--- src/rtl/mux_nway_arb_pkg.sv ---
// Shared definitions for the N-way arbitrated mux: mode encoding and a
// constant-function log2 for sizing select/channel-ID fields.
package mux_nway_arb_pkg;

  typedef enum logic {
    MODE_RR    = 1'b0,
    MODE_FIXED = 1'b1
  } mode_e;

  // Smallest r with 2**r >= value; evaluated at elaboration time.
  function automatic int clog2_f(input int value);
    int r;
    r = 0;
    for (int i = 0; i < 31; i++) begin
      if ((32'sd1 << i) < value) begin
        r = i + 1;
      end else begin
        r = r;
      end
    end
    return r;
  endfunction

endpackage

--- src/rtl/mux_nway_arb_rr_arbiter.sv ---
// Combinational grant logic: fixed select or round-robin search starting at
// the pointer and wrapping, producing a one-hot grant plus its encoded index.
module mux_nway_arb_rr_arbiter
  import mux_nway_arb_pkg::*;
#(
  parameter int CHANNELS = 4,
  parameter int SEL_W    = 2
) (
  input  logic [CHANNELS-1:0] valid_i,
  input  logic [SEL_W-1:0]    rr_ptr_i,
  input  logic                mode_i,
  input  logic [SEL_W-1:0]    sel_i,
  output logic [CHANNELS-1:0] grant_o,
  output logic [SEL_W-1:0]    idx_o,
  output logic                any_o
);

  logic             hi_hit;
  logic             lo_hit;
  logic             fix_hit;
  logic [SEL_W-1:0] hi_idx;
  logic [SEL_W-1:0] lo_idx;

  // Lowest valid channel at/above the pointer (hi) and lowest overall (lo, the wrap case).
  always_comb begin
    hi_hit  = 1'b0;
    lo_hit  = 1'b0;
    fix_hit = 1'b0;
    hi_idx  = '0;
    lo_idx  = '0;
    for (int i = CHANNELS - 1; i >= 0; i--) begin
      lo_hit = lo_hit | valid_i[i];
      lo_idx = valid_i[i] ? SEL_W'(i) : lo_idx;
      hi_hit = hi_hit | (valid_i[i] && (i >= int'(rr_ptr_i)));
      hi_idx = (valid_i[i] && (i >= int'(rr_ptr_i))) ? SEL_W'(i) : hi_idx;
    end
    // A select value beyond the channel count matches nothing, so it grants nobody.
    for (int i = 0; i < CHANNELS; i++) begin
      fix_hit = fix_hit | ((sel_i == SEL_W'(i)) && valid_i[i]);
    end
  end

  // Final choice between fixed and round-robin, then one-hot expansion.
  always_comb begin
    any_o   = 1'b0;
    idx_o   = '0;
    grant_o = '0;
    if (mode_i == MODE_FIXED) begin
      any_o = fix_hit;
      idx_o = sel_i;
    end else if (hi_hit) begin
      any_o = 1'b1;
      idx_o = hi_idx;
    end else begin
      any_o = lo_hit;
      idx_o = lo_idx;
    end
    for (int i = 0; i < CHANNELS; i++) begin
      grant_o[i] = any_o && (idx_o == SEL_W'(i));
    end
  end

endmodule

--- src/rtl/mux_nway_arb.sv ---
// N-channel, W-bit mux with valid/ready on every port, a single registered
// output stage and either fixed-select or round-robin channel choice.
module mux_nway_arb
  import mux_nway_arb_pkg::*;
#(
  parameter int  WIDTH    = 16,
  parameter int  CHANNELS = 4,
  localparam int SEL_W    = clog2_f(CHANNELS)
) (
  input  logic                      clk,
  input  logic                      rst_n,
  input  logic [CHANNELS*WIDTH-1:0] in_data,
  input  logic [CHANNELS-1:0]       in_valid,
  output logic [CHANNELS-1:0]       in_ready,
  input  logic                      mode,
  input  logic [SEL_W-1:0]          sel,
  output logic [WIDTH-1:0]          out_data,
  output logic [SEL_W-1:0]          out_ch,
  output logic                      out_valid,
  input  logic                      out_ready
);

  logic [CHANNELS-1:0] grant;
  logic [SEL_W-1:0]    gnt_idx;
  logic                gnt_any;
  logic                can_load;
  logic                xfer;

  logic [WIDTH-1:0]    out_data_q, out_data_d;
  logic [SEL_W-1:0]    out_ch_q,   out_ch_d;
  logic                out_valid_q, out_valid_d;
  logic [SEL_W-1:0]    rr_ptr_q,   rr_ptr_d;

  mux_nway_arb_rr_arbiter #(
    .CHANNELS (CHANNELS),
    .SEL_W    (SEL_W)
  ) u_arb (
    .valid_i  (in_valid),
    .rr_ptr_i (rr_ptr_q),
    .mode_i   (mode),
    .sel_i    (sel),
    .grant_o  (grant),
    .idx_o    (gnt_idx),
    .any_o    (gnt_any)
  );

  // Handshake: the stage can take a word when empty or being drained this cycle.
  always_comb begin
    can_load = !out_valid_q || out_ready;
    xfer     = gnt_any && can_load && rst_n;
    if (rst_n) begin
      in_ready = grant & {CHANNELS{can_load}};
    end else begin
      in_ready = '0;
    end
  end

  // Next state for the output register and the round-robin pointer.
  always_comb begin
    out_data_d  = out_data_q;
    out_ch_d    = out_ch_q;
    out_valid_d = out_valid_q;
    rr_ptr_d    = rr_ptr_q;
    if (xfer) begin
      out_data_d  = in_data[int'(gnt_idx)*WIDTH +: WIDTH];
      out_ch_d    = gnt_idx;
      out_valid_d = 1'b1;
    end else if (out_ready) begin
      out_valid_d = 1'b0;
    end else begin
      out_valid_d = out_valid_q;
    end
    if (xfer && (mode == MODE_RR)) begin
      if (int'(gnt_idx) == CHANNELS - 1) begin
        rr_ptr_d = '0;
      end else begin
        rr_ptr_d = gnt_idx + SEL_W'(1);
      end
    end else begin
      rr_ptr_d = rr_ptr_q;
    end
  end

  // State registers; reset discards any held word.
  always_ff @(posedge clk or negedge rst_n) begin
    if (!rst_n) begin
      out_data_q  <= '0;
      out_ch_q    <= '0;
      out_valid_q <= 1'b0;
      rr_ptr_q    <= '0;
    end else begin
      out_data_q  <= out_data_d;
      out_ch_q    <= out_ch_d;
      out_valid_q <= out_valid_d;
      rr_ptr_q    <= rr_ptr_d;
    end
  end

  assign out_data  = out_data_q;
  assign out_ch    = out_ch_q;
  assign out_valid = out_valid_q;

endmodule

--- config.mk ---
export PLATFORM = ihp-sg13g2
export DESIGN_NAME = mux_nway_arb
export DESIGN_NICKNAME = d
export VERILOG_FILES = /design/src/rtl/mux_nway_arb_pkg.sv /design/src/rtl/mux_nway_arb_rr_arbiter.sv /design/src/rtl/mux_nway_arb.sv
export SDC_FILE = /design/constraint.sdc
export NUM_CORES = 1
export LEC_CHECK = 0
export BUFFER_PORTS_ARGS = -buffer_cell sg13g2_buf_2
export CORE_MARGIN = 35
export CORE_UTILIZATION = 35
export CTS_CLUSTER_DIAMETER = 30
export DETAILED_ROUTE_END_ITERATION = 8
export PLACE_DENSITY_LB_ADDON = 0.12
export SLEW_MARGIN = 30
export SYNTH_ARGS = -nofsm -noshare
export SYNTH_HDL_FRONTEND = slang
export SYNTH_HIERARCHICAL = 1
export SYNTH_SLANG_ARGS = --single-unit
export TNS_END_PERCENT = 10
--- constraint.sdc ---
create_clock -name clk -period 3.35 [get_ports clk]
set_input_delay 0.5025 -clock clk [delete_from_list [all_inputs] [get_ports clk]]
set_output_delay 0.5025 -clock clk [all_outputs]
set_load 0.1 [all_outputs]
--- ihp-sg13g2_excerpts/config.mk ---
# From ihp-sg13g2/config.mk (excerpt)
# A value set with ?= is a default, which the design's own settings replace.
export DONT_USE_CELLS += \
sg13g2_lgcp_1 \
sg13g2_sighold \
sg13g2_slgcp_1 \
sg13g2_dfrbp_2
export IO_PLACER_V ?= Metal2
export IO_PLACER_H ?= Metal3
export MIN_ROUTING_LAYER    ?= Metal2
export MAX_ROUTING_LAYER    ?= Metal5
--- ihp-sg13g2_excerpts/tech.lef ---
# From ihp-sg13g2/lef/sg13g2_tech.lef (excerpt)
LAYER Metal1
  TYPE ROUTING ;
  DIRECTION HORIZONTAL ;
  PITCH 0.42 ;
  WIDTH 0.16 ;
END Metal1
LAYER Metal2
  TYPE ROUTING ;
  DIRECTION VERTICAL ;
  PITCH 0.48 ;
  WIDTH 0.20 ;
END Metal2
LAYER Metal3
  TYPE ROUTING ;
  DIRECTION HORIZONTAL ;
  PITCH 0.42 ;
  WIDTH 0.20 ;
END Metal3
LAYER Metal4
  TYPE ROUTING ;
  DIRECTION VERTICAL ;
  PITCH 0.48 ;
  WIDTH 0.20 ;
END Metal4
LAYER Metal5
  TYPE ROUTING ;
  DIRECTION HORIZONTAL ;
  PITCH 0.42 ;
  WIDTH 0.20 ;
END Metal5
# From ihp-sg13g2/lef/sg13g2_stdcell.lef (excerpt)
SITE CoreSite
  CLASS CORE ;
  SIZE 0.48 BY 3.78 ;
END CoreSite
--- ihp-sg13g2_excerpts/setRC.tcl ---
# From ihp-sg13g2/setRC.tcl (excerpt)
# Resistance in kohm and capacitance in pF, per um of wire. Final timing uses extracted values instead.
set_layer_rc -layer Metal2 -resistance 2.53519E-03 -capacitance 1.69121E-04
set_layer_rc -layer Metal3 -resistance 1.54329E-03 -capacitance 1.82832E-04
set_layer_rc -layer Metal4 -resistance 6.31424E-04 -capacitance 1.66454E-04
set_layer_rc -layer Metal5 -resistance 6.84051E-04 -capacitance 8.57431E-05
set_wire_rc -signal -resistance 2.07259E-03 -capacitance 1.73072E-04
set_wire_rc -clock -resistance 2.48603E-03 -capacitance 1.44812E-04
--- ihp-sg13g2_excerpts/cells.lib ---
/* An excerpt, not the whole library; the values are those that the flow read. Cells: for some kinds
   of gate, the type with the most instances after synthesis of run 1. Some cells of the worst setup
   path after synthesis of run 1 are included. Some of that path's arcs have their delay table, in
   full. Where several tables fit an arc's edges, the slowest sets its delay; tables that set no
   delay on this path are left out. Everything else is left out. */
/* ihp-sg13g2/lib/sg13g2_stdcell_typ_1p20V_25C.lib */
library (sg13g2_stdcell_typ_1p20V_25C) {
  delay_model : table_lookup;
  capacitive_load_unit (1,pf);
  leakage_power_unit : "1pW";
  time_unit : "1ns";
  voltage_unit : "1V";
  nom_temperature : 25;
  nom_voltage : 1.2;
  operating_conditions (sg13g2_stdcell_typ_1p20V_25C) {
    process : 1;
    temperature : 25;
    voltage : 1.2;
  }
  lu_table_template (TIMING_DELAY_7x7ds1) {
    variable_1 : input_net_transition;
    variable_2 : total_output_net_capacitance;
  }
  cell (sg13g2_and2_1) {
    area : 9.072;
    cell_leakage_power : 137.61;
    pin (X) {
      direction : "output";
      function : "(A*B)";
      timing () {
        related_pin : "A";
        timing_sense : positive_unate;
        timing_type : combinational;
        cell_rise (TIMING_DELAY_7x7ds1) {
          index_1 ("0.0186, 0.0966, 0.174, 0.3294, 0.6408, 1.263, 2.5074");
          index_2 ("0.001, 0.0234, 0.039, 0.0648, 0.108, 0.18, 0.3");
          values ( \
            "0.0662975, 0.135082, 0.178785, 0.250414, 0.370133, 0.569514, 0.901405", \
            "0.0984872, 0.168245, 0.211872, 0.283658, 0.403311, 0.603293, 0.934841", \
            "0.119611, 0.190195, 0.234048, 0.305842, 0.425474, 0.624939, 0.957404", \
            "0.149466, 0.222967, 0.266575, 0.337999, 0.457728, 0.657588, 0.989787", \
            "0.189275, 0.270038, 0.31354, 0.384691, 0.503639, 0.703789, 1.03538", \
            "0.24278, 0.336912, 0.380839, 0.4522, 0.570777, 0.769751, 1.10164", \
            "0.314294, 0.430414, 0.478318, 0.550556, 0.670703, 0.870141, 1.2022" \
          );
        }
      }
    }
    pin (A) {
      direction : "input";
      capacitance : 0.00254256;
      rise_capacitance : 0.00254437;
      fall_capacitance : 0.00254074;
    }
    pin (B) {
      direction : "input";
      capacitance : 0.00253612;
      rise_capacitance : 0.0025895;
      fall_capacitance : 0.00248274;
    }
  }
  cell (sg13g2_dfrbpq_1) {
    area : 48.9888;
    cell_leakage_power : 510.516;
    pin (Q) {
      direction : "output";
      function : "IQ";
    }
    pin (CLK) {
      direction : "input";
      capacitance : 0.00276968;
      rise_capacitance : 0.00296935;
      fall_capacitance : 0.00253673;
    }
    pin (D) {
      direction : "input";
      capacitance : 0.00141962;
      rise_capacitance : 0.00140953;
      fall_capacitance : 0.00142972;
    }
    pin (RESET_B) {
      direction : "input";
      capacitance : 0.00508666;
      rise_capacitance : 0.00509659;
      fall_capacitance : 0.00507838;
    }
    ff (IQ,IQN) {
      clear : "RESET_B'";
      clocked_on : "CLK";
      next_state : "D";
    }
  }
  cell (sg13g2_mux4_1) {
    area : 38.1024;
    cell_leakage_power : 464.975;
    pin (X) {
      direction : "output";
      function : "(A0*(!S0*!S1))+(A1*(S0*!S1))+(A2*(!S0*S1))+(A3*(S0*S1))";
      timing () {
        related_pin : "S0";
        timing_sense : negative_unate;
        timing_type : combinational;
        when : "(A2 * !A3 * S1)";
        cell_rise (TIMING_DELAY_7x7ds1) {
          index_1 ("0.0186, 0.0966, 0.174, 0.3294, 0.6408, 1.263, 2.5074");
          index_2 ("0.001, 0.0234, 0.039, 0.0648, 0.108, 0.18, 0.3");
          values ( \
            "0.175779, 0.256402, 0.301511, 0.373926, 0.494211, 0.694209, 1.02728", \
            "0.21308, 0.294029, 0.338883, 0.411314, 0.532334, 0.731548, 1.06431", \
            "0.238237, 0.318773, 0.363891, 0.436381, 0.556708, 0.756573, 1.09035", \
            "0.275811, 0.356416, 0.401294, 0.473722, 0.594029, 0.793962, 1.12679", \
            "0.329027, 0.40965, 0.454814, 0.527097, 0.647316, 0.847113, 1.1798", \
            "0.400326, 0.482234, 0.526959, 0.59931, 0.719753, 0.919616, 1.25221", \
            "0.490342, 0.573973, 0.618512, 0.691125, 0.811876, 1.01172, 1.34459" \
          );
        }
      }
    }
    pin (A0) {
      direction : "input";
      capacitance : 0.0027824;
      rise_capacitance : 0.00282588;
      fall_capacitance : 0.00273892;
    }
    pin (A1) {
      direction : "input";
      capacitance : 0.00275974;
      rise_capacitance : 0.00280055;
      fall_capacitance : 0.00271894;
    }
    pin (A2) {
      direction : "input";
      capacitance : 0.00278105;
      rise_capacitance : 0.0028228;
      fall_capacitance : 0.0027393;
    }
    pin (A3) {
      direction : "input";
      capacitance : 0.00284281;
      rise_capacitance : 0.00288339;
      fall_capacitance : 0.00280222;
    }
    pin (S0) {
      direction : "input";
      capacitance : 0.00824878;
      rise_capacitance : 0.00983066;
      fall_capacitance : 0.0066669;
    }
    pin (S1) {
      direction : "input";
      capacitance : 0.00501805;
      rise_capacitance : 0.0050733;
      fall_capacitance : 0.0049628;
    }
  }
}
---- Word level (Yosys, flattened, before mapping) ----
Index checks and enable logic that the tools add are counted.
word-level totals
  register bits after elaboration ......... 21
  bits of input ports ..................... 74
  output and inout port bits .............. 23
  logic and storage cells ................. 61
operators by class
  $add $sub $neg .......................... 1
  $lt $le $gt $ge ......................... 3
  eq/ne operators ......................... 7
  shifts and indexed selects .............. 1
  multiplexer cells ....................... 15
  bitwise logic cells ..................... 11
  reduce and logical (&&, ||, !) cells .... 19
operator list
  cell                 number
  $shiftx 64x7->16     1
  $mux 2               10
  $logic_and 1x1->1    14
  $or 1x1->1           9
  $eq 2x2->1 const B   4
  $eq 2x1->1 const B   3
  $and 4x4->4          1
  $ge 1x2->1 const A   2
  $logic_not 2->1      2
  $mux 1               4
  $mux 4               1
  $add 2x1->2 const B  1
  $ge 2x2->1 const A   1
  $reduce_bool 2->1    1
  $logic_not 1->1      1
  $logic_or 1x1->1     1
  $not 1->1            1

---- Logic depth before layout (Yosys ltp) ----
Gate-level depths: netlist of run 1.
  depth in word-level cells ............... 11
  gate-level depth with buffers ........... 9
  mapped depth without buffers ............ 7

---- By module ----
Netlist of run 1, hierarchy kept.
modules (own cells, without submodules)
  module                   times used  cells an instance  area an instance (um^2)  seq. area each (um^2)
  mux_nway_arb             1           75                 2269.8                   1028.8
  mux_nway_arb_rr_arbiter  1           29                 303.0                    0.0

---- Worst setup path before layout of run 1 ----
No wires, ideal clock.
  path kind ............................... in2out
  start ................................... input port sel[1]
  end ..................................... output port in_ready[0]
  arrival ................................. 1345 ps
  required time ........................... 2847 ps
  slack ................................... 1502 ps
  stages .................................. 5
  path buffers ............................ 0
  cells stage by stage .................... mux4_1 -> mux2_2 -> nor2b_1 -> and2_1 -> and2_1
between the ends
  cells in the longest elaborated chain, start to end .. 9
  elaborated cells between the ends (all ways) .. 17
  those cells by class .................... 3 x eq/ne; 3 x mux; 4 x bitwise; 7 x reduce/logical
ends and longest elaborated chain
  element                                        RTL line                       RTL
  start: declaration                             mux_nway_arb.sv:16             input logic [SEL_W-1:0] sel,
  $eq 2x1->1 or $logic_not 2->1 (tied branches)  mux_nway_arb_rr_arbiter.sv:39  fix_hit = fix_hit | ((sel_i == SEL_W'(i)) && valid_i[i]);
  $logic_and 1x1->1                              mux_nway_arb_rr_arbiter.sv:39
  $or 1x1->1 (2 in series)                       mux_nway_arb_rr_arbiter.sv:39
  $or 1x1->1 (*)                                 mux_nway_arb_rr_arbiter.sv:39
  $mux 1 (*)                                     mux_nway_arb_rr_arbiter.sv:48  if (mode_i == MODE_FIXED) begin
  via gnt_any                                    mux_nway_arb.sv:25             logic gnt_any;
  $logic_and 1x1->1 (*)                          mux_nway_arb_rr_arbiter.sv:59  grant_o[i] = any_o && (idx_o == SEL_W'(i));
  via grant[0]                                   mux_nway_arb.sv:23             logic [CHANNELS-1:0] grant;
  $and 4x4->4 (*)                                mux_nway_arb.sv:52             in_ready = grant & {CHANNELS{can_load}};
  $mux 4 (*)                                     mux_nway_arb.sv:51             if (rst_n) begin
  end: declaration                               mux_nway_arb.sv:14             output logic [CHANNELS-1:0] in_ready,
The timed path passes the listed nets; every way through them passes the cells marked *.

---- Worst setup path in the final report of run 1 ----
  start ................................... input port in_valid[1]
  end ..................................... output port in_ready[2]
between the ends
  cells in the longest elaborated chain, start to end .. 9
  elaborated cells between the ends (all ways) .. 21
  those cells by class .................... 1 x eq/ne; 9 x mux; 8 x bitwise; 3 x reduce/logical
ends and longest elaborated chain
  element                                             RTL line                                                      RTL
  start: declaration                                  mux_nway_arb.sv:13                                            input logic [CHANNELS-1:0] in_valid,
  $logic_and 1x1->1                                   mux_nway_arb_rr_arbiter.sv:34, mux_nway_arb_rr_arbiter.sv:35
  $mux 2 or $or 1x1->1 (tied branches) (2 in series)  mux_nway_arb_rr_arbiter.sv:35, mux_nway_arb_rr_arbiter.sv:34
  $mux 2 (*)                                          mux_nway_arb_rr_arbiter.sv:51                                 end else if (hi_hit) begin
  $mux 2 (*)                                          mux_nway_arb_rr_arbiter.sv:48
  via gnt_idx[1]                                      mux_nway_arb.sv:24                                            logic [SEL_W-1:0] gnt_idx;
  $eq 2x2->1 (*)                                      mux_nway_arb_rr_arbiter.sv:59
  $logic_and 1x1->1 (*)                               mux_nway_arb_rr_arbiter.sv:59
  via grant[2]                                        mux_nway_arb.sv:23
  $and 4x4->4 (*)                                     mux_nway_arb.sv:52
  $mux 4 (*)                                          mux_nway_arb.sv:51
Marks and branches as above.

---- Cells and area after synthesis of run 1, for the excerpt's cell types ----
instances and area
  cell type         number  area of all instances (um^2)
  dfrbpq_1          21      1028.8
  mux4_1            17      647.7
  and2_1            8       72.6
  other types (20)  58      823.7
  all cells         104     2572.8

---- Worst setup path after synthesis of run 1, arc by arc ----
No wires, ideal clock.
start of the path
  path kind ............................... in2out
  arrival at the input port ............... 0.5025 ns
arc by arc
  cell type  arc       edges         input slew (ns)  fanout  load capacitance (pF)  cell delay (ns)  arrival at the output (ns)
  mux4_1     S0 -> X   fall -> rise  0.0000           1       0.0029                 0.1738           0.6763
  mux2_2     A1 -> X   rise -> rise  0.0350           4       0.0116                 0.1113           0.7876
  nor2b_1    B_N -> Y  rise -> rise  0.0456           2       0.0052                 0.1080           0.8956
  and2_1     B -> X    rise -> rise  0.0756           1       0.0025                 0.0983           0.9938
  and2_1     A -> X    rise -> rise  0.0273           1       0.1000                 0.3517           1.3455
at the end point
  arrival ................................. 1.3455 ns
  required time ........................... 2.8475 ns
  slack ................................... 1.5020 ns

==> results of run 1 <==
-- worst max-delay path by stage --
stage                     start          end  slack [ps]  cells after the start
finish              in_valid[1]  in_ready[2]        1130                      8
global route        in_valid[1]  in_ready[3]        1000                      8
detailed placement  in_valid[1]  in_ready[2]        1100                      8
global placement    in_valid[1]  in_ready[3]        1230                      8
floorplan                sel[1]  in_ready[0]        1500                      5
CTS                 in_valid[1]  in_ready[2]        1100                      8
-- layout by cell type (no fill, tap or decap), drive strengths merged --
cell type / instances
buf: 111
nand3b: 1
nand3: 1
nor2: 7
xor2: 1
a221oi: 1
inv: 7
nand4: 1
dfrbpq: 21
and2: 8
mux4: 17
nand2: 3
nand2b: 5
mux2: 21
nor2b: 2
a21oi: 3
o21ai: 2
-- kinds of logic (layout without fill, tap and decap cells) --
family                 Yosys count  in the layout  share of synthesized area
multiplexers                    38             38                      0.407
AND/OR/NAND/NOR                 28             28                      0.102
flip-flops                      21             21                      0.400
buffers and inverters           10            118                     0.0628
AO/OA/AOI/OAI                    6              6                     0.0233
XOR/XNOR                         1              1                    0.00564
-- registers in the layout, summed over array words and instances (netlist names) --
name,count
out_data,16
out_ch,2
rr_ptr_q,2
out_valid,1
-- per-stage QoR --
| stage | setup WS [ps] | cell area [um^2] | hold WS (ps) |
|---|---|---|---|
| floorplan | 1500 | 2570 | 315 |
| global placement | 1230 | 3380 | 295 |
| detailed placement | 1100 | 3380 | 302 |
| CTS | 1100 | 3470 | 315 |
| global route | 1000 | 3470 | 338 |
| finish | 1130 | 3470 | 314 |
-- worst max-delay path, delay by kind of cell --
family	cells	cell delay [ps]
and+or+nand+nor	4	400
AOI/OAI and AO/OA	2	520
buffers and inverters	2	300
-- metal layers --
metal,wire [um],share of wire,up-vias
Metal4,36,0.0044,0
Metal5,0,0,-
Metal1,-,-,639
Metal3,3770,0.46,10
Metal2,4330,0.53,519
-- final cells by class --
class | count | area, um^2
inverters | 4 | 21.8
multi-input cells | 73 | 1380
fillers | 387 | 3320
flip-flops and latches | 21 | 1030
clock buffers | 5 | 72.6
repair buffers | 106 | 943
clock inverters | 3 | 16.3
-- synth_stat cells --
| cell type | n | share of area |
|---|---|---|
| dfrbpq_1 | 21 | 0.40 |
| mux4_1 | 17 | 0.25 |
| mux2_1 | 11 | 0.078 |
| mux2_2 | 10 | 0.078 |
| and2_1 | 8 | 0.028 |
| nor2_1 | 6 | 0.017 |
| inv_1 | 4 | 0.0085 |
| a21oi_1 | 3 | 0.011 |
| buf_8 | 3 | 0.028 |
| nand2_1 | 3 | 0.0085 |
| nand2b_2 | 3 | 0.017 |
| nand2b_1 | 2 | 0.0071 |
| nor2b_1 | 2 | 0.0071 |
| o21ai_1 | 2 | 0.0071 |
| a221oi_1 | 1 | 0.0056 |
| buf_16 | 1 | 0.018 |
| buf_2 | 1 | 0.0035 |
| buf_4 | 1 | 0.0056 |
| nand3_1 | 1 | 0.0035 |
| nand3b_1 | 1 | 0.0049 |
| nand4_1 | 1 | 0.0042 |
| nor2_2 | 1 | 0.0042 |
| xor2_1 | 1 | 0.0056 |
-- where the power goes --
group          switching [mW]  internal (mW)  total, mW
combinational           0.445          0.230      0.675
sequential             0.0353          0.471      0.506
clock                  0.0557         0.0576      0.113
==> results.cfg, run 1 <==
[logic_synthesis]
syn-cell-area_um2 = 2570
synthDistinctLibCells = 23
synth_fp_nets = 178
synth_warnings = 4
avgSynthCellArea_um2 = 24.7
ys_seq_elements = 21
synthCells = 104
yosysSeqAreaShare = 0.400

[drt]
vias = 1168
wl_per_cell_um = 38.4
viasPerCell = 5.51
route.antenna.remaining_nets = 0
drcViolationCount = 0
routed_wl_um = 8140
drt_iter0_markers = 88
first_pass_iters = 4

[floorplan]
tapCellCount = 0
core_area_um2 = 6780
initial_core_util = 0.379
die_h_um = 156
die_x_um = 156
dieArea_um2 = 24300
rows = 21
top_level_ports = 97

[sta]
fin_crit_sh = 0.662
worstMarginPinSlew_ps = 519
drv_fanout = 0
finalSetupTns_ps = 0
fmax_mhz = 451
rsz0062_at_grt = no
maxSlewViolCount = 0
skew_ps = 2.61
setup_violations = 0
hold_viol = 0
relSlewSlack = 0.793
finalCriticalPeriod_ps = 2220

[worst_setup_path]
crit_top_cell = buf_2
required_ps = 2850
path_cells = buf_2 -> nor2_2 -> o21ai_1 -> a221oi_1 -> nand2_1 -> nor2_1 -> and2_1 -> buf_2
cp-start-kind = primary input
r2r_setup_slack_ps = 1650
endpoint_kind = output port
r2r_cells = 9
worstPathMaxFanout = 6
critPathArrivalTime_ps = 1720
crit_type = primary input to output port
slowest_stage = a221oi_1
reg2reg_to = out_data[9]
cpPeakStageDelay_ps = 450
r2r-start = rr_ptr_q[0]

[clock_network]
cts_tree = done
cts_resized = 0
cts_buffers = 5
cts_sinks = 21
cts_buffer_depth = 2
cts_root_buf = buf_4
htree_num_levels = 2
clk_pin_slew_ps = 40
hold_buffers = 0
cts_setup_buffers = 0
clock_latency_ps = 190

[worst_hold_path]
hp-class = flop to flop
holdPathEnd = out_valid
hold_start = out_valid
hold_depth = 2

[place]
dp_cells = 204
place_congestion = 0.591
numPortBuffers = 96
hpwlAfterDp_um = 7260

[grt]
grt_pass1_vias = 1326
grt_max_degree = 9
grt_use_metal2 = 0.106
grt_usage = 0.0445
grt-ovfl-total = 0
antenna_found_initial = 0
grt-busiest-layer = Metal2
use_metal3 = 0.0751
use_metal4 = 0
grt_first_pass_wirelength_um = 11200

[status]
outcome = finished clean

[finish]
fin_cells = 212
drive_above_1_share = 0.542
area_growth_pct = 34.7
diodes = 0
utilization = 0.511
finalNetCount = 285

[pwr]
power_mw = 1.29
leakagePower_nw = 231
power.density_nw_per_um2 = 374
ir_worst_vdd_v = 0.00206

[flow_run]
maxCapViolCount = 0
Note: power is estimated with default switching activity, not from simulation.
==> run 2: changes to the inputs <==
Clock period 3.35 ns to 2.35 ns, I/O delays scaled along.
==> run 2 against run 1 <==
Clock power increased by 43%; worst hold slack improved by 3.4 ps; die area unchanged; largest cell class unchanged; sequential share of layout area decreased by 0.062 points; combinational power increased by 42%; global-route usage decreased by 0.13 points.
==> results.cfg, run 2 (synthesis gave the netlist of run 1 again) <==
[flow_run]
maxCapViolCount = 0

[floorplan]
die_h_um = 156
dieArea_um2 = 24300
core_area_um2 = 6780
rows = 21
die_x_um = 156
initial_core_util = 0.379
top_level_ports = 97
tapCellCount = 0

[drt]
first_pass_iters = 4
wl_per_cell_um = 37.8
wl_metal3_um = 3830
routed-wl-metal4_um = 6
vias = 1142
routed_wl_um = 8040
route.antenna.remaining_nets = 0
viasPerCell = 5.36
wl_metal2_um = 4200
drt_iter0_markers = 30
drcViolationCount = 0

[worst_setup_path]
cp-start-kind = primary input
path_cells = buf_2 -> nor2_2 -> o21ai_1 -> a221oi_1 -> buf_1 -> nand2_1 -> nor2_1 -> and2_1 -> buf_2
reg2reg_to = out_data[5]
required_ps = 2000
endpoint_kind = output port
crit_top_cell = buf_2
critPathArrivalTime_ps = 1330
worstPathMaxFanout = 6
slowest_stage = buf_2
r2r-start = rr_ptr_q[0]
r2r_setup_slack_ps = 790
crit_path_start = in_valid[1]
r2r_cells = 8
cpPeakStageDelay_ps = 210
critical_path.endpoint = in_ready[2]
crit_type = primary input to output port

[clock_network]
clk_pin_slew_ps = 40
cts_resized = 0
hold_buffers = 0
cts_buffers = 5
cts_setup_buffers = 0
cts_tree = done
clock_latency_ps = 190
cts_sinks = 21
htree_num_levels = 2
cts_root_buf = buf_4
cts_buffer_depth = 2

[sta]
maxSlewViolCount = 0
drv_fanout = 0
worstMarginPinSlew_ps = 390
finalWorstSetupSlack_ps = 665
whs_ps = 318
fmax_mhz = 594
relSlewSlack = 0.845
finalCriticalPeriod_ps = 1680
fin_crit_sh = 0.717
setup_violations = 0
skew_ps = 2.19
rsz0062_at_grt = no
finalSetupTns_ps = 0
hold_viol = 0

[pwr]
leakagePower_nw = 227
ir_worst_vdd_v = 0.00410
power.density_nw_per_um2 = 530

[grt]
grt_usage = 0.0432
grt_max_degree = 9
grt_pass1_vias = 1293
grt_first_pass_wirelength_um = 10700
grt-ovfl-total = 0
antenna_found_initial = 0

[status]
outcome = finished clean

[place]
dp_cells = 205
numPortBuffers = 96
post-place-ws_ps = 578
place_congestion = 0.584
hpwlAfterDp_um = 7270

[finish]
drive_above_1_share = 0.540
finalNetCount = 286
area_growth_pct = 35.0
fin_cells = 213
largest_reg_flops = 16
diodes = 0
n_fill_cell = 409
mostFrequentLayoutCells = buf_2 (96), dfrbpq_1 (21), mux4_1 (17)
utilization = 0.512
layout_commonest_cell = buf_2

[worst_hold_path]
hp-class = flop to flop
-- run 2: metrics by stage --
step	power [mW]	area, um^2
2_1_floorplan	1.50	2570
3_3_place_gp	1.69	3380
3_5_place_dp	1.70	3380
4_1_cts	1.87	3470
5_1_grt	1.91	3470
6_report	1.84	3470
-- run 2: worst min-delay path by stage --
| stage | from | to | depth (start not counted) |
|---|---|---|---|
| after CTS | out_data[13] | out_data[13] | 1 |
| after detailed placement | out_data[13] | out_data[13] | 1 |
| after global routing | out_data[13] | out_data[13] | 1 |
| after floorplan | rr_ptr_q[0] | rr_ptr_q[0] | 1 |
| final | out_data[13] | out_data[13] | 1 |
| after global placement | out_valid | out_valid | 2 |
-- run 2: worst max-delay path: cells and delay by family --
kind,cells,cell delay (ps)
compound gates,2,190
buf+inv,3,460
simple gates,4,320
-- run 2: layout make-up --
type / instances / area (um^2) / share of cell area
Multi-Input combinational cell: 73 / 1380 / 0.398
Sequential cell: 21 / 1030 / 0.296
Timing Repair Buffer: 107 / 951 / 0.274
Clock buffer: 5 / 72.6 / 0.0209
Inverter: 4 / 21.8 / 0.00627
Clock inverter: 3 / 16.3 / 0.00470
-- run 2: power breakdown --
part,switching (mW),internal [mW]
clock network,0.0793,0.0821
registers,0.0499,0.672
logic,0.628,0.328
-- run 2: metal layers --
| metal | vias up | part of all wire | GRT usage |
|---|---|---|---|
| Metal5 | - | 0 | 0 |
| Metal4 | 0 | 0.00075 | 0 |
| Metal3 | 4 | 0.48 | 0.0753 |
| Metal2 | 497 | 0.52 | 0.0999 |
| Metal1 | 641 | - | - |
==> run 3: changes to the inputs <==
Clock period 2.35 ns to 1.8 ns, I/O delays scaled along.
==> run 3 against run 2 <==
Sequential cell count did not move; design area up 2.4%; die area unchanged; sequential share of layout area shrank 0.68 points; final cell count increased by 0.47%; core utilization rose by 1.2 points; critical endpoint is now in_ready[3].
==> results.cfg, run 3 (synthesis gave the netlist of run 1 again) <==
[status]
outcome = finished clean

[sta]
setup_violations = 0
rsz0062_at_grt = no
finalCriticalPeriod_ps = 1550
fin_crit_sh = 0.860
finalSetupTns_ps = 0
worstMarginPinSlew_ps = 245
whs_ps = 275
hold_viol = 0
drv_fanout = 0
maxSlewViolCount = 0
relSlewSlack = 0.902
fmax_mhz = 646
skew_ps = 2.68

[grt]
grt_first_pass_wirelength_um = 11100
grt-ovfl-total = 0
grt_pass1_vias = 1289
antenna_found_initial = 0
grt_max_degree = 9
grt_usage = 0.0445

[finish]
n_fill_cell = 386
largest_reg_flops = 16
finalNetCount = 287
area_growth_pct = 38.2
drive_above_1_share = 0.542
mostFrequentLayoutCells = buf_2 (95), dfrbpq_1 (21), mux4_1 (17)
utilization = 0.524
diodes = 0
layout_commonest_cell = buf_2

[clock_network]
cts_root_buf = buf_4
cts_resized = 0
cts_buffers = 5
cts_tree = done
cts_setup_buffers = 0
clk_pin_slew_ps = 50
clock_latency_ps = 190
hold_buffers = 0
cts_sinks = 21
htree_num_levels = 2
cts_buffer_depth = 2

[drt]
drt_iter0_markers = 50
routed_wl_um = 8270
wl_metal3_um = 3880
wl_per_cell_um = 38.6
route.antenna.remaining_nets = 0
wl_metal2_um = 4370
viasPerCell = 5.44
drcViolationCount = 0
top_layer = Metal4
vias = 1164
routed-wl-metal4_um = 16
first_pass_iters = 4

[pwr]
power.density_nw_per_um2 = 683
leakagePower_nw = 228
power_mw = 2.43
ir_worst_vdd_v = 0.00342

[floorplan]
core_area_um2 = 6780
rows = 21
dieArea_um2 = 24300
die_x_um = 156
die_h_um = 156
initial_core_util = 0.379
tapCellCount = 0
top_level_ports = 97

[worst_setup_path]
crit_type = flop to output port
critPathArrivalTime_ps = 1280
reg2reg_to = out_data[12]
r2r_setup_slack_ps = 350
worstPathMaxFanout = 4
r2r_cells = 8
endpoint_kind = output port
r2r-start = rr_ptr_q[0]
required_ps = 1530
cp-start-kind = flop

[place]
numPortBuffers = 96
hpwlAfterDp_um = 7370
place_congestion = 0.585

[worst_hold_path]
hp-class = primary input to async pin

[flow_run]
maxCapViolCount = 0
==> run 3: layout make-up <==
type / instances / area, um^2 / share of cell area
sequential: 21 / 1030 / 0.289
multi-input combinational: 73 / 1380 / 0.389
clock inverter: 3 / 16.3 / 0.00459
clock buffer: 5 / 72.6 / 0.0204
inverter: 4 / 21.8 / 0.00613
timing repair buffer: 108 / 1030 / 0.290
==> run 3: worst max path at each step <==
| stage | startpoint | endpoint | slack (ps) | depth (start not counted) |
|---|---|---|---|---|
| floorplan | sel[1] | in_ready[0] | 420 | 5 |
| global route | rr_ptr_q[0] | in_ready[3] | 110 | 7 |
| global placement | in_valid[0] | out_data[10] | 230 | 9 |
| CTS | rr_ptr_q[0] | in_ready[3] | 230 | 7 |
| finish | rr_ptr_q[0] | in_ready[3] | 250 | 7 |
| detailed placement | in_valid[1] | out_data[2] | 220 | 9 |
==> run 3: per-layer routing <==
layer / GRT usage / vias up
Metal1: - / 646
Metal2: 0.104 / 512
Metal3: 0.0763 / 6
Metal4: 0 / 0
Metal5: 0 / -
==> run 3: per-stage QoR <==
stage | area [um^2] | std cells | setup slack (ps)
final | 3550 | 214 | 252
after global routing | 3550 | 214 | 112
after detailed placement | 3470 | 206 | 223
after floorplan | 2570 | 104 | 417
after CTS | 3550 | 214 | 226
after global placement | 3470 | 206 | 230
==> run 3: where the power goes <==
group	switching [mW]	total (mW)	internal [mW]
clock	0.112	0.220	0.107
combinational	0.825	1.27	0.441
sequential	0.0658	0.942	0.876
total	1.00	2.43	1.42
==> run 3: critical path: stages (launching register included) <==
cell and delay (ps):
dfrbpq_1 200, nand2b_2 110, nand2b_2 50, a221oi_1 230, nand2_1 120, nor2_1 70, and2_1 100, buf_2 220
